--- src/rtl/bicubic_result_clamp_fifo.sv ---
// Round/shift/clamp stage for the bicubic DSP tap chain, feeding a small valid/ready pixel FIFO.
// Define BICUBIC_CLAMP_STATUS_EN to add saturating clip_low_cnt / clip_high_cnt status counters.
module bicubic_result_clamp_fifo #(
  parameter int DSP_LATENCY = 3,
  parameter int FRAC_BITS   = 14,
  parameter int OUT_WIDTH   = 8,
  parameter int FIFO_DEPTH  = 4
) (
  input  logic                 clk,
  input  logic                 areset,
  input  logic                 s_valid,
  output logic                 s_ready,
  input  logic signed [47:0]   dsp_result,
  output logic                 dsp_clken,
  output logic                 dsp_reset,
  output logic                 m_valid,
  input  logic                 m_ready,
  output logic [OUT_WIDTH-1:0] m_data
`ifdef BICUBIC_CLAMP_STATUS_EN
  ,
  output logic [15:0]          clip_low_cnt,
  output logic [15:0]          clip_high_cnt
`endif
);

  localparam int PTR_W = $clog2(FIFO_DEPTH);
  localparam int CNT_W = PTR_W + 1;
  localparam int RST_W = $clog2(DSP_LATENCY + 1) + 1;
  localparam logic signed [48:0] HALF = 49'sd1 <<< (FRAC_BITS - 1);

  logic [RST_W-1:0] rst_cnt_q;
  logic             dsp_reset_q;
  logic [CNT_W-1:0] count_q, count_d;

  // Hold the DSP chain in reset long enough to flush every pipeline register.
  always_ff @(posedge clk or posedge areset) begin
    if (areset) begin
      rst_cnt_q   <= '0;
      dsp_reset_q <= 1'b1;
    end else if (dsp_reset_q) begin
      if (rst_cnt_q == RST_W'(DSP_LATENCY)) begin
        dsp_reset_q <= 1'b0;
      end else begin
        rst_cnt_q <= rst_cnt_q + 1'b1;
      end
    end
  end

  assign dsp_reset = dsp_reset_q;
  assign dsp_clken = !dsp_reset_q && (count_q < CNT_W'(FIFO_DEPTH));
  assign s_ready   = dsp_clken;

  logic [DSP_LATENCY-1:0] vld_q, vld_d;
  logic                   tail_vld;

  always_comb begin
    vld_d = vld_q;
    if (dsp_clken) begin
      vld_d = (vld_q << 1) | DSP_LATENCY'(s_valid);
    end
  end

  always_ff @(posedge clk or posedge areset) begin
    if (areset) begin
      vld_q <= '0;
    end else begin
      vld_q <= vld_d;
    end
  end

  assign tail_vld = vld_q[DSP_LATENCY-1];

  logic signed [48:0]   sum_full, q_full;
  logic                 clip_lo, clip_hi;
  logic [OUT_WIDTH-1:0] pix;

  // One extra bit keeps the rounding add from overflowing at the 48-bit extremes.
  always_comb begin
    sum_full = {dsp_result[47], dsp_result} + HALF;
    q_full   = sum_full >>> FRAC_BITS;
    clip_lo  = q_full[48];
    clip_hi  = !q_full[48] && (|q_full[47:OUT_WIDTH]);
    pix      = q_full[OUT_WIDTH-1:0];
    if (clip_lo) begin
      pix = '0;
    end else if (clip_hi) begin
      pix = '1;
    end
  end

  logic                 rnd_vld_q, rnd_lo_q, rnd_hi_q;
  logic [OUT_WIDTH-1:0] rnd_data_q;

  always_ff @(posedge clk or posedge areset) begin
    if (areset) begin
      rnd_vld_q  <= 1'b0;
      rnd_lo_q   <= 1'b0;
      rnd_hi_q   <= 1'b0;
      rnd_data_q <= '0;
    end else if (dsp_clken) begin
      rnd_vld_q <= tail_vld;
      if (tail_vld) begin
        rnd_data_q <= pix;
        rnd_lo_q   <= clip_lo;
        rnd_hi_q   <= clip_hi;
      end
    end
  end

  logic                 fifo_wr, fifo_rd;
  logic [PTR_W-1:0]     wr_ptr_q, wr_ptr_d, rd_ptr_q, rd_ptr_d;
  logic [OUT_WIDTH-1:0] mem_q [FIFO_DEPTH];
  logic                 m_valid_q;
  logic [OUT_WIDTH-1:0] m_data_q;

  assign fifo_wr = rnd_vld_q && dsp_clken;
  assign fifo_rd = m_valid_q && m_ready;

  always_comb begin
    wr_ptr_d = wr_ptr_q;
    rd_ptr_d = rd_ptr_q;
    count_d  = count_q;
    if (fifo_wr) begin
      wr_ptr_d = wr_ptr_q + 1'b1;
    end
    if (fifo_rd) begin
      rd_ptr_d = rd_ptr_q + 1'b1;
    end
    if (fifo_wr && !fifo_rd) begin
      count_d = count_q + 1'b1;
    end else if (!fifo_wr && fifo_rd) begin
      count_d = count_q - 1'b1;
    end
  end

  always_ff @(posedge clk) begin
    if (fifo_wr) begin
      mem_q[wr_ptr_q] <= rnd_data_q;
    end
  end

  // Output register presents the head entry; bypass covers the entry being written this edge.
  always_ff @(posedge clk or posedge areset) begin
    if (areset) begin
      wr_ptr_q  <= '0;
      rd_ptr_q  <= '0;
      count_q   <= '0;
      m_valid_q <= 1'b0;
      m_data_q  <= '0;
    end else begin
      wr_ptr_q  <= wr_ptr_d;
      rd_ptr_q  <= rd_ptr_d;
      count_q   <= count_d;
      m_valid_q <= (count_d != '0);
      if (count_d != '0) begin
        m_data_q <= (fifo_wr && (wr_ptr_q == rd_ptr_d)) ? rnd_data_q : mem_q[rd_ptr_d];
      end
    end
  end

  assign m_valid = m_valid_q;
  assign m_data  = m_data_q;

`ifdef BICUBIC_CLAMP_STATUS_EN
  logic [15:0] clip_low_q, clip_high_q;

  always_ff @(posedge clk or posedge areset) begin
    if (areset) begin
      clip_low_q  <= '0;
      clip_high_q <= '0;
    end else if (fifo_wr) begin
      if (rnd_lo_q && (clip_low_q != 16'hFFFF)) begin
        clip_low_q <= clip_low_q + 1'b1;
      end
      if (rnd_hi_q && (clip_high_q != 16'hFFFF)) begin
        clip_high_q <= clip_high_q + 1'b1;
      end
    end
  end

  assign clip_low_cnt  = clip_low_q;
  assign clip_high_cnt = clip_high_q;
`else
  logic unused_clip_flags;
  assign unused_clip_flags = rnd_lo_q ^ rnd_hi_q;
`endif

endmodule

--- config.mk ---
export PLATFORM = asap7
export DESIGN_NAME = bicubic_result_clamp_fifo
export DESIGN_NICKNAME = d
export VERILOG_FILES = /design/src/rtl/bicubic_result_clamp_fifo.sv
export SDC_FILE = /design/constraint.sdc
export NUM_CORES = 1
export LEC_CHECK = 0
export ABC_AREA = 1
export BUFFER_PORTS_ARGS = -buffer_cell BUFx2_ASAP7_75t_R
export CORE_UTILIZATION = 40
export CORNER = TC
export DETAILED_ROUTE_END_ITERATION = 7
export GPL_TIMING_DRIVEN = 0
export PLACE_DENSITY = 0.6
export SYNTH_ARGS = -nofsm -noshare
export SYNTH_HDL_FRONTEND = slang
export SYNTH_SLANG_ARGS = --single-unit
--- constraint.sdc ---
# times in ps, capacitances in fF
create_clock -name clk -period 540 [get_ports clk]
set_input_delay 27 -clock clk [delete_from_list [all_inputs] [get_ports clk]]
set_output_delay 27 -clock clk [all_outputs]
set_load 1 [all_outputs]
==> results of run 1 <==
[sequential cells by signal (all words and copies together), names as in the netlist, 2 cells and up]
name / flops
rnd_data_q: 8
count_q: 3
vld_q: 3
rst_cnt_q: 3
mem_q: 32
rd_ptr_q: 2
wr_ptr_q: 2
m_data: 8
[report_power, final]
group	leakage (nW)	internal, mW	switching [mW]	total (mW)
Sequential	12.9	0.255	0.0440	0.299
Combinational	35.4	0.210	0.209	0.419
Clock	2.13	0.0516	0.0515	0.103
[cell usage in the layout, fill, tap and decap left out, drive strengths merged, types with 3 or more instances in the layout]
cell and count:
NAND2 103, AO21 93, NOR2 89, BUF 77, INV 66, DFFASRHQN 32
TIEHI 32, DFFHQN 32, XOR2 29, OAI21 17, NOR3 16, AND2 15
NAND3 13, AND3 6, XNOR2 4, AOI21 3, OR3 3
[tightest hold or removal path: cells and delay by family]
kind	cells	cell delay, ps
AOI/OAI and AO/OA	1	19
buffers and inverters	3	49
[path summary, 6_finish.rpt]
check	startpoint	endpoint	slack, ps
worst max-delay path	m_valid$_DFF_PP0_	m_data[1]$_DFFE_PP0P_	199
worst min-delay path	s_valid	vld_q[0]$_DFFE_PP0P_	18
worst max register to register	m_valid$_DFF_PP0_	m_data[1]$_DFFE_PP0P_	199
worst min register to register	rst_cnt_q[2]$_DFFE_PP0P_	rst_cnt_q[2]$_DFFE_PP0P_	60
max in group asynchronous	areset	dsp_reset$_DFF_PP1_	406
min in group asynchronous	areset	count_q[1]$_DFF_PP0_	31
[final cells by class]
type                    count  area, sq um
plain buffers              13         1.02
clock buffers              12         1.44
clock inverters             4        0.292
fillers                   882         86.7
inverters                  62         2.74
multi-input cells         394         41.5
flip-flops and latches     64         21.5
well taps                  94         2.74
tie cells                  32         1.40
repair buffers             52         3.79
[per-stage QoR]
step                instances  hold WS [ps]   util  worst slack (ps)  cell area [sq um]
floorplan                 565          34.9      -               219               68.1
global placement          709          52.6  0.457               183               74.5
detailed placement        709          52.7  0.457               181               74.5
CTS                       726         0.123  0.468               199               76.3
global route              727          14.7  0.468               184               76.4
finish                    727          17.9  0.468               199               76.4
[cells in the mapped netlist, types with 2 or more instances]
library cell  count
XOR2x2           26
DFFASRHQNx1      32
AO21x1           92
NAND3x1          12
NOR3x1           15
OAI21x1          17
NAND2x1          90
XOR2x1            3
XNOR2x2           4
AOI21x1           3
AND2x2           14
INVx1            60
DFFHQNx1         32
OR3x1             3
NOR2x2            8
NAND2x2          13
AND3x1            5
NOR2x1           81
BUFx3             2
BUFx2            10
INVx2             2
[timing repair]
action                                  in CTS  in global routing
endpoints found under the setup margin       0                  0
endpoints found under the hold margin        1                  1
hold buffers                                 1                  1
[per-layer routing]
| metal | part of all wire | up-vias | wire (microns) | GRT usage |
|---|---|---|---|---|
| M7 | 0 | - | 0 | 0 |
| M4 | 0.052 | 26 | 60 | 0.0181 |
| M6 | 0 | 0 | 0 | 0 |
| M3 | 0.50 | 124 | 577 | 0.136 |
| M2 | 0.42 | 2336 | 478 | 0.142 |
| M5 | 0.024 | 0 | 27 | 0.0195 |
| M1 | - | 1836 | - | - |
[logic make-up after synthesis]
group           Yosys count  share of synthesized area
xor+xnor                 33                     0.0799
simple gates            246                      0.379
buf+inv                  75                     0.0563
compound gates          115                      0.163
flops                    64                      0.321
other cells               1                   0.000655
==> flow_summary.ini, run 1 <==
[worst_setup_path]
cpPeakStageDelay_ps = 60
critPathBufInv = 3
cp_max_fo = 10
critPathSlowestCell = DFFASRHQNx1
critical_path_depth = 11
crit_type = flop to flop
crit_path_end_kind = flop
cpLargestDelayFamily = compound AO/OA/AOI/OAI gates
cp_data_arrival_time_ps = 385
cp-start-kind = flop
reg2reg_depth = 11
path_cells = INVx2 > NAND2x2 > NOR2x1 > NOR2x2 > INVx1 > BUFx2 > AO21x1 > AO21x1 > AO21x1 > AO21x1 > NAND2x1
cp.required_ps = 584
crit_path_frequent_cell = AO21x1

[cts]
cts_buffers = 9
cts_tree = built
cts_max_level = 3
clk_latency_ps = 62
root_buffer = BUFx4
clock_sinks = 64
cts_resized = 0
cts_buffer_depth = 2
postCtsSetupBuffers = 0
cts.clk_slew.worst_paths_ps = 21

[logic_synthesis]
synth-seq-cells = 64
yosys.area.top_type = DFFASRHQNx1
synth_seq_area_share = 0.321
synthCells = 534
synth.avg_cell_area_sq_um = 0.125
yosys_warnings = 1
ys.flop_type = DFFHQNx1
netlist.area_leader.share = 0.182
ys_async_sr_fraction = 0.500
synthTopCellsByArea = DFFASRHQNx1 (18%), DFFHQNx1 (14%), AO21x1 (12%)
synth_cell_type_count = 31
synth_area_sq_um = 66.8

[detailed_routing]
drc_errors = 0
drt_pre_antenna_iters = 3
vias = 4322
wire_per_inst_microns = 1.57
ant_nets = 0
drt_wl_total_mm = 1.14
vias_per_cell = 5.94
drt-initial-drc-count = 56

[sta]
finalHoldViolCount = 0
max_freq_mhz = 2930
period_share = 0.631
rsz0062_at_grt = false
slew-limit-headroom = 0.147
final.min_clock_period_ps = 341
tns_ps = 0
finalSetupViolations = 0
tightest_slew_ps = 273
skew_ps = 3.65
slew_violations = 0

[final_layout]
antennaDiodeCount = 0
layout.nets = 680
drive_gt1_frac = 0.243
area_growth_pct = 14.4

[power_and_ir_drop]
power-per-cell-area_mw_per_mm2 = 10700
ir_drop_v = 0.00255
p_leak_nw = 50.5
finalPower_uw = 821

[flow_run]
cap_violations = 0

[placed_design]
finalWeightedCongestion = 0.534
io_buffers = 50
dpl.hpwl_microns = 968

[die]
boundaryPins = 64
die_area_sq_um = 223
die_h_microns = 14.9
rows = 47
start_util = 0.409
core_area_sq_um = 163
die_w_microns = 14.9

[global_routing]
track_usage = 0.0650
grt_pass1_wl_mm = 1.92
grt_pass1_vias = 4296
overflow = 0
grt_max_degree = 33

[outcome]
status = completed

[hold_path]
hold_depth = 4
min_path_type = input pin to flop
Note: power is estimated with default switching activity, not from simulation.
==> run 2, diff against run 1 <==
--- a/config.mk
+++ b/config.mk
@@ -11,7 +11,7 @@
 export CORNER = TC
 export DETAILED_ROUTE_END_ITERATION = 7
 export GPL_TIMING_DRIVEN = 0
-export PLACE_DENSITY = 0.6
+export PLACE_DENSITY = 0.62
 export SYNTH_ARGS = -nofsm -noshare
 export SYNTH_HDL_FRONTEND = slang
 export SYNTH_SLANG_ARGS = --single-unit
==> constraint.sdc (replaced) <==
# times in ps, capacitances in fF
create_clock -name clk -period 274 [get_ports clk]
set_input_delay 13.7 -clock clk [delete_from_list [all_inputs] [get_ports clk]]
set_output_delay 13.7 -clock clk [all_outputs]
set_load 1 [all_outputs]
==> run 2 against run 1 <==
Compared with the run above: sequential cell count stayed put; worst hold slack worse by 13 ps; clock skew is 0.20 ps lower; highest routed layer unchanged; wire length is 2.3% higher; power is 120% higher; fmax is 12% higher; critical path type unchanged; the flow now finishes with violations (negative setup slack); worst setup slack worse by 230 ps; core utilization is 3.1 points higher; first-iteration DRC count is 32% lower; count of clock-buffer cells in the layout is 2 higher; design area is 6.6% higher.
==> flow_summary.ini, run 2 (same netlist as run 1, synthesis figures left out) <==
[outcome]
status = finished, violations left
violations = negative setup slack

[sta]
max_freq_mhz = 3270
slew_violations = 0
skew_ps = 3.45
tns_ps = -251
rsz0062_at_grt = true
finalHoldViolCount = 0
period_share = 1.12
tightest_slew_ps = 279
slew-limit-headroom = 0.127
worst_slack_ps = -31.6
finalSetupViolations = 9
hold-worst-slack_ps = 4.52
final.min_clock_period_ps = 306

[detailed_routing]
drt_pre_antenna_iters = 4
drt_wl_total_mm = 1.17
drc_errors = 0
ant_nets = 0
wire_per_inst_microns = 1.55
vias_per_cell = 5.87
vias = 4434
drt-initial-drc-count = 38

[die]
start_util = 0.409
die_h_microns = 14.9
die_w_microns = 14.9
die_area_sq_um = 223
rows = 47
boundaryPins = 64
core_area_sq_um = 163

[cts]
cts_buffers = 9
cts_buffer_depth = 2
clock_sinks = 64
root_buffer = BUFx4
cts_tree = built
cts.clk_slew.worst_paths_ps = 21
cts_max_level = 3
clk_latency_ps = 62

[placed_design]
dp_slack_ps = -70.4
place_area_sq_um = 75.1
finalWeightedCongestion = 0.521
io_buffers = 50
dp.cells = 709
dpl.hpwl_microns = 951

[flow_run]
cap_violations = 0

[final_layout]
final_common_cell = AO21x1
regMostFlops = mem_q
fin_area_sq_um = 81.4
antennaDiodeCount = 0
area_growth_pct = 22.0
largest_reg_flops = 32
stdcell_count = 755
drive_gt1_frac = 0.300
final_cell_mix = AO21x1 (91), NAND2x1 (86), NOR2x1 (76)
utilization = 0.499
layout.nets = 708

[worst_setup_path]
cp-start-kind = flop
crit_path_end_kind = flop
crit_type = flop to flop
cp.required_ps = 319
cp-startpoint = m_valid$_DFF_PP0_
r2r_end = m_data[6]$_DFFE_PP0P_
cp_max_fo = 8
worstReg2RegStart = m_valid$_DFF_PP0_
reg2reg_setup_slack_ps = -32
reg2reg_depth = 10
cp_data_arrival_time_ps = 350
endpoint = m_data[6]$_DFFE_PP0P_

[global_routing]
overflow = 0
grt_max_degree = 33
track_usage = 0.0676
grt_pass1_wl_mm = 1.99
grt_pass1_vias = 4311

[power_and_ir_drop]
finalPower_mw = 1.81
power-per-cell-area_mw_per_mm2 = 22200
ir_drop_v = 0.00551
p_leak_nw = 60.0

[hold_path]
min_path_type = input pin to flop
## run 2: cell types whose count changed in the layout (fill, tap and decap cells not counted), moves of 3 or more
cell and change:
NOR2x2 +5, NAND2x2 +4, BUFx6f +6, NOR2x1 -5, BUFx2 -7, INVx1 -4
BUFx12f +3, NAND2x1 -4, BUFx3 +24, INVx2 +3
## run 2: layout make-up
type,instances,area (sq um)
Fill cell,854,81.6
Multi-Input combinational cell,394,42.3
Sequential cell,64,21.5
Timing Repair Buffer,83,6.94
Inverter,62,2.81
Tap cell,94,2.74
Clock buffer,14,2.25
Buffer,10,1.40
Tie cell,32,1.40
Clock inverter,2,0.146
## run 2: worst max-delay path, cell delays in order (launching register included)
cell and delay, ps:
DFFASRHQNx1 60, INVx2 13, NAND2x2 19, NOR2x2 17, XOR2x2 41, XOR2x2 29, AND3x4 30, BUFx3 22
AO21x1 21, AO21x1 23, NAND2x1 10
## run 2: how the worst min path moves through the flow
stage | start | endpoint | slack [ps] | cells past startpoint
floorplan | s_valid | vld_q[0]$_DFFE_PP0P_ | 22 | 1
global placement | s_valid | vld_q[0]$_DFFE_PP0P_ | 39 | 2
detailed placement | s_valid | vld_q[0]$_DFFE_PP0P_ | 40 | 2
CTS | dsp_result[14] | rnd_data_q[0]$_DFFE_PP0P_ | 3 | 4
global route | s_valid | vld_q[0]$_DFFE_PP0P_ | 3 | 4
finish | dsp_result[13] | rnd_data_q[0]$_DFFE_PP0P_ | 5 | 4
## run 2: repair_timing
item / CTS / global route
endpoints found under the setup margin: 26 / 47
gates resized for setup: 25 / 9
pin swaps: 9 / 18
gates cloned: 1 / 0
endpoints found under the hold margin: 1 / 0
hold buffers: 2 / 0
setup buffers: 15 / 15
## run 2: report_power, final
part           switching, mW  total (mW)  leakage [nW]  internal, mW
clock                  0.101       0.266          3.27         0.165
combinational          0.443       0.951          43.8         0.508
sequential            0.0886       0.591          12.9         0.502
total                  0.633        1.81          60.0          1.17
## run 2: layer usage
metal  up-vias  wire (microns)  GRT usage
M7           -               0          0
M6           0               0          0
M5           0              34     0.0199
M4          29              64     0.0200
M3         125             598      0.140
M2        2388             472      0.148
M1        1892               -          -
==> run 3, diff against run 2 <==
--- a/config.mk
+++ b/config.mk
@@ -7,11 +7,11 @@
 export LEC_CHECK = 0
 export ABC_AREA = 1
 export BUFFER_PORTS_ARGS = -buffer_cell BUFx2_ASAP7_75t_R
-export CORE_UTILIZATION = 40
+export CORE_UTILIZATION = 54
 export CORNER = TC
 export DETAILED_ROUTE_END_ITERATION = 7
 export GPL_TIMING_DRIVEN = 0
-export PLACE_DENSITY = 0.62
+export PLACE_DENSITY = 0.79
 export SYNTH_ARGS = -nofsm -noshare
 export SYNTH_HDL_FRONTEND = slang
 export SYNTH_SLANG_ARGS = --single-unit
==> run 3 against run 2 <==
Compared with the run above: the flow still finishes with violations (negative setup slack); design area is 1.5% lower; worst hold slack better by 0.14 ps; core utilization is 17 points higher; fmax is 1.2% lower; sequential power hardly changed; global-route usage is 1.4 points higher; count of clock-buffer cells in the layout is 1 higher; cell count is 2.8% lower; non-clock buffer count is 7 lower; combinational power is 3.4% lower; critical path type unchanged; largest power group unchanged.
==> flow_summary.ini, run 3 (same netlist as run 1, synthesis figures left out) <==
[final_layout]
fin_area_sq_um = 80.2
largest_reg_flops = 32
final_cell_mix = AO21x1 (91), NAND2x1 (86), NOR2x1 (76)
final_common_cell = AO21x1
drive_gt1_frac = 0.291
regMostFlops = mem_q
stdcell_count = 734
utilization = 0.671
antennaDiodeCount = 0
layout.nets = 701
area_growth_pct = 20.1

[sta]
max_freq_mhz = 3230
worst_slack_ps = -35.5
slew-limit-headroom = 0.155
finalSetupViolations = 9
period_share = 1.13
rsz0062_at_grt = true
tns_ps = -266
skew_ps = 3.39
finalHoldViolCount = 0
final.min_clock_period_ps = 309
tightest_slew_ps = 270
slew_violations = 0

[hold_path]
min_path_type = input pin to flop

[placed_design]
place_area_sq_um = 74.7
dpl.hpwl_microns = 907
finalWeightedCongestion = 0.528
io_buffers = 50
dp.cells = 695

[power_and_ir_drop]
p_switching_uw = 627
pwr-share-comb = 0.515
internal_power_mw = 1.16
seq_power_share = 0.330
power-per-cell-area_mw_per_mm2 = 22300
ir_drop_v = 0.0150
swShare = 0.351
p_leak_nw = 58.2
pwr-share-clk = 0.155

[outcome]
violations = negative setup slack
status = finished, violations left

[detailed_routing]
drt-initial-drc-count = 59
vias = 4484
wl_m3_microns = 584
drt_pre_antenna_iters = 3
vias_per_cell = 6.11
wl_m2_microns = 416
drt_wl_total_mm = 1.11
wl_m4_microns = 85
wire_per_inst_microns = 1.52
ant_nets = 0
drc_errors = 0

[worst_setup_path]
cp.required_ps = 319
cp_max_fo = 7
crit_type = flop to flop
crit_path_end_kind = flop
cp-start-kind = flop
cp_data_arrival_time_ps = 354

[cts]
clk_latency_ps = 62
cts_tree = built
cts.clk_slew.worst_paths_ps = 21
root_buffer = BUFx4
cts_buffer_depth = 2
cts_buffers = 9
clock_sinks = 64
cts_max_level = 3

[die]
die_h_microns = 13.1
boundaryPins = 64
die_w_microns = 13.1
die_area_sq_um = 172
core_area_sq_um = 120
start_util = 0.559
rows = 40

[global_routing]
grt_pass1_vias = 4420
track_usage = 0.0818
grt_pass1_wl_mm = 1.90
grt_max_degree = 33
overflow = 0

[flow_run]
cap_violations = 0
==> run 3: changes by cell type in the layout (fill, tap and decap cells not counted), sizes merged <==
cell / change
INV: -1
BUF: -6
==> run 3: cell type report <==
cell class | instances | area (sq um)
multi-input combinational | 394 | 42.3
fill | 630 | 39.3
sequential | 64 | 21.5
timing repair buffer | 79 | 6.50
inverter | 62 | 2.80
clock buffer | 15 | 2.43
tap | 80 | 2.33
tie | 32 | 1.40
buffer | 7 | 0.919
clock inverter | 1 | 0.0729
==> run 3: what timing repair did <==
item                                    4_1_cts  5_1_grt
hold endpoints to repair                      1        0
gates resized for setup                      10       13
hold buffers                                  2        0
endpoints found under the setup margin       25       42
cloned                                        1        1
pin swaps                                     6       13
setup buffers                                11       14
==> run 3: power groups by stage <==
stage	clock (mW)	combinational (mW)	sequential [mW]
2_1_floorplan	0	0.748	0.591
3_3_place_gp	0	0.841	0.599
3_5_place_dp	0	0.849	0.601
4_1_cts	0.280	0.899	0.591
5_1_grt	0.289	0.968	0.598
6_report	0.277	0.919	0.590
==> run 3: worst max-delay path, cell delays in order (launching register included) <==
cell and delay, ps:
DFFASRHQNx1 60, INVx2 13, NAND2x2 21, NOR2x2 17
XOR2x2 42, XOR2x2 30, AND3x4 31, BUFx12f 22
AO21x1 21, AO21x1 22, NAND2x1 10
==> run 3: final timing paths <==
path | cells past startpoint | from | slack, ps | to
setup / recovery | 10 | m_valid$_DFF_PP0_ | -35 | m_data[1]$_DFFE_PP0P_
hold / removal | 4 | s_valid | 5 | vld_q[0]$_DFFE_PP0P_
setup reg to reg | 10 | m_valid$_DFF_PP0_ | -35 | m_data[1]$_DFFE_PP0P_
hold reg to reg | 1 | vld_q[1]$_DFFE_PP0P_ | 60 | vld_q[1]$_DFFE_PP0P_
max in group asynchronous | 2 | areset | 154 | dsp_reset$_DFF_PP1_
min in group asynchronous | 2 | areset | 17 | m_valid$_DFF_PP0_
==> run 3: per-layer routing <==
metal | share of wire | up-vias | track usage
M1 | - | 1879 | -
M2 | 0.37 | 2407 | 0.167
M3 | 0.52 | 174 | 0.180
M4 | 0.076 | 24 | 0.0264
M5 | 0.023 | 0 | 0.0233
M6 | 0 | 0 | 0
M7 | 0 | - | 0
==> run 3: metrics by stage <==
step | hold slack (ps) | setup slack, ps | power, mW
2_1_floorplan | 21.6 | -34.9 | 1.34
3_3_place_gp | 38.9 | -64.6 | 1.44
3_5_place_dp | 39.2 | -67.4 | 1.45
4_1_cts | 3.14 | -35.1 | 1.77
5_1_grt | 1.74 | -41.7 | 1.86
6_report | 4.66 | -35.5 | 1.79
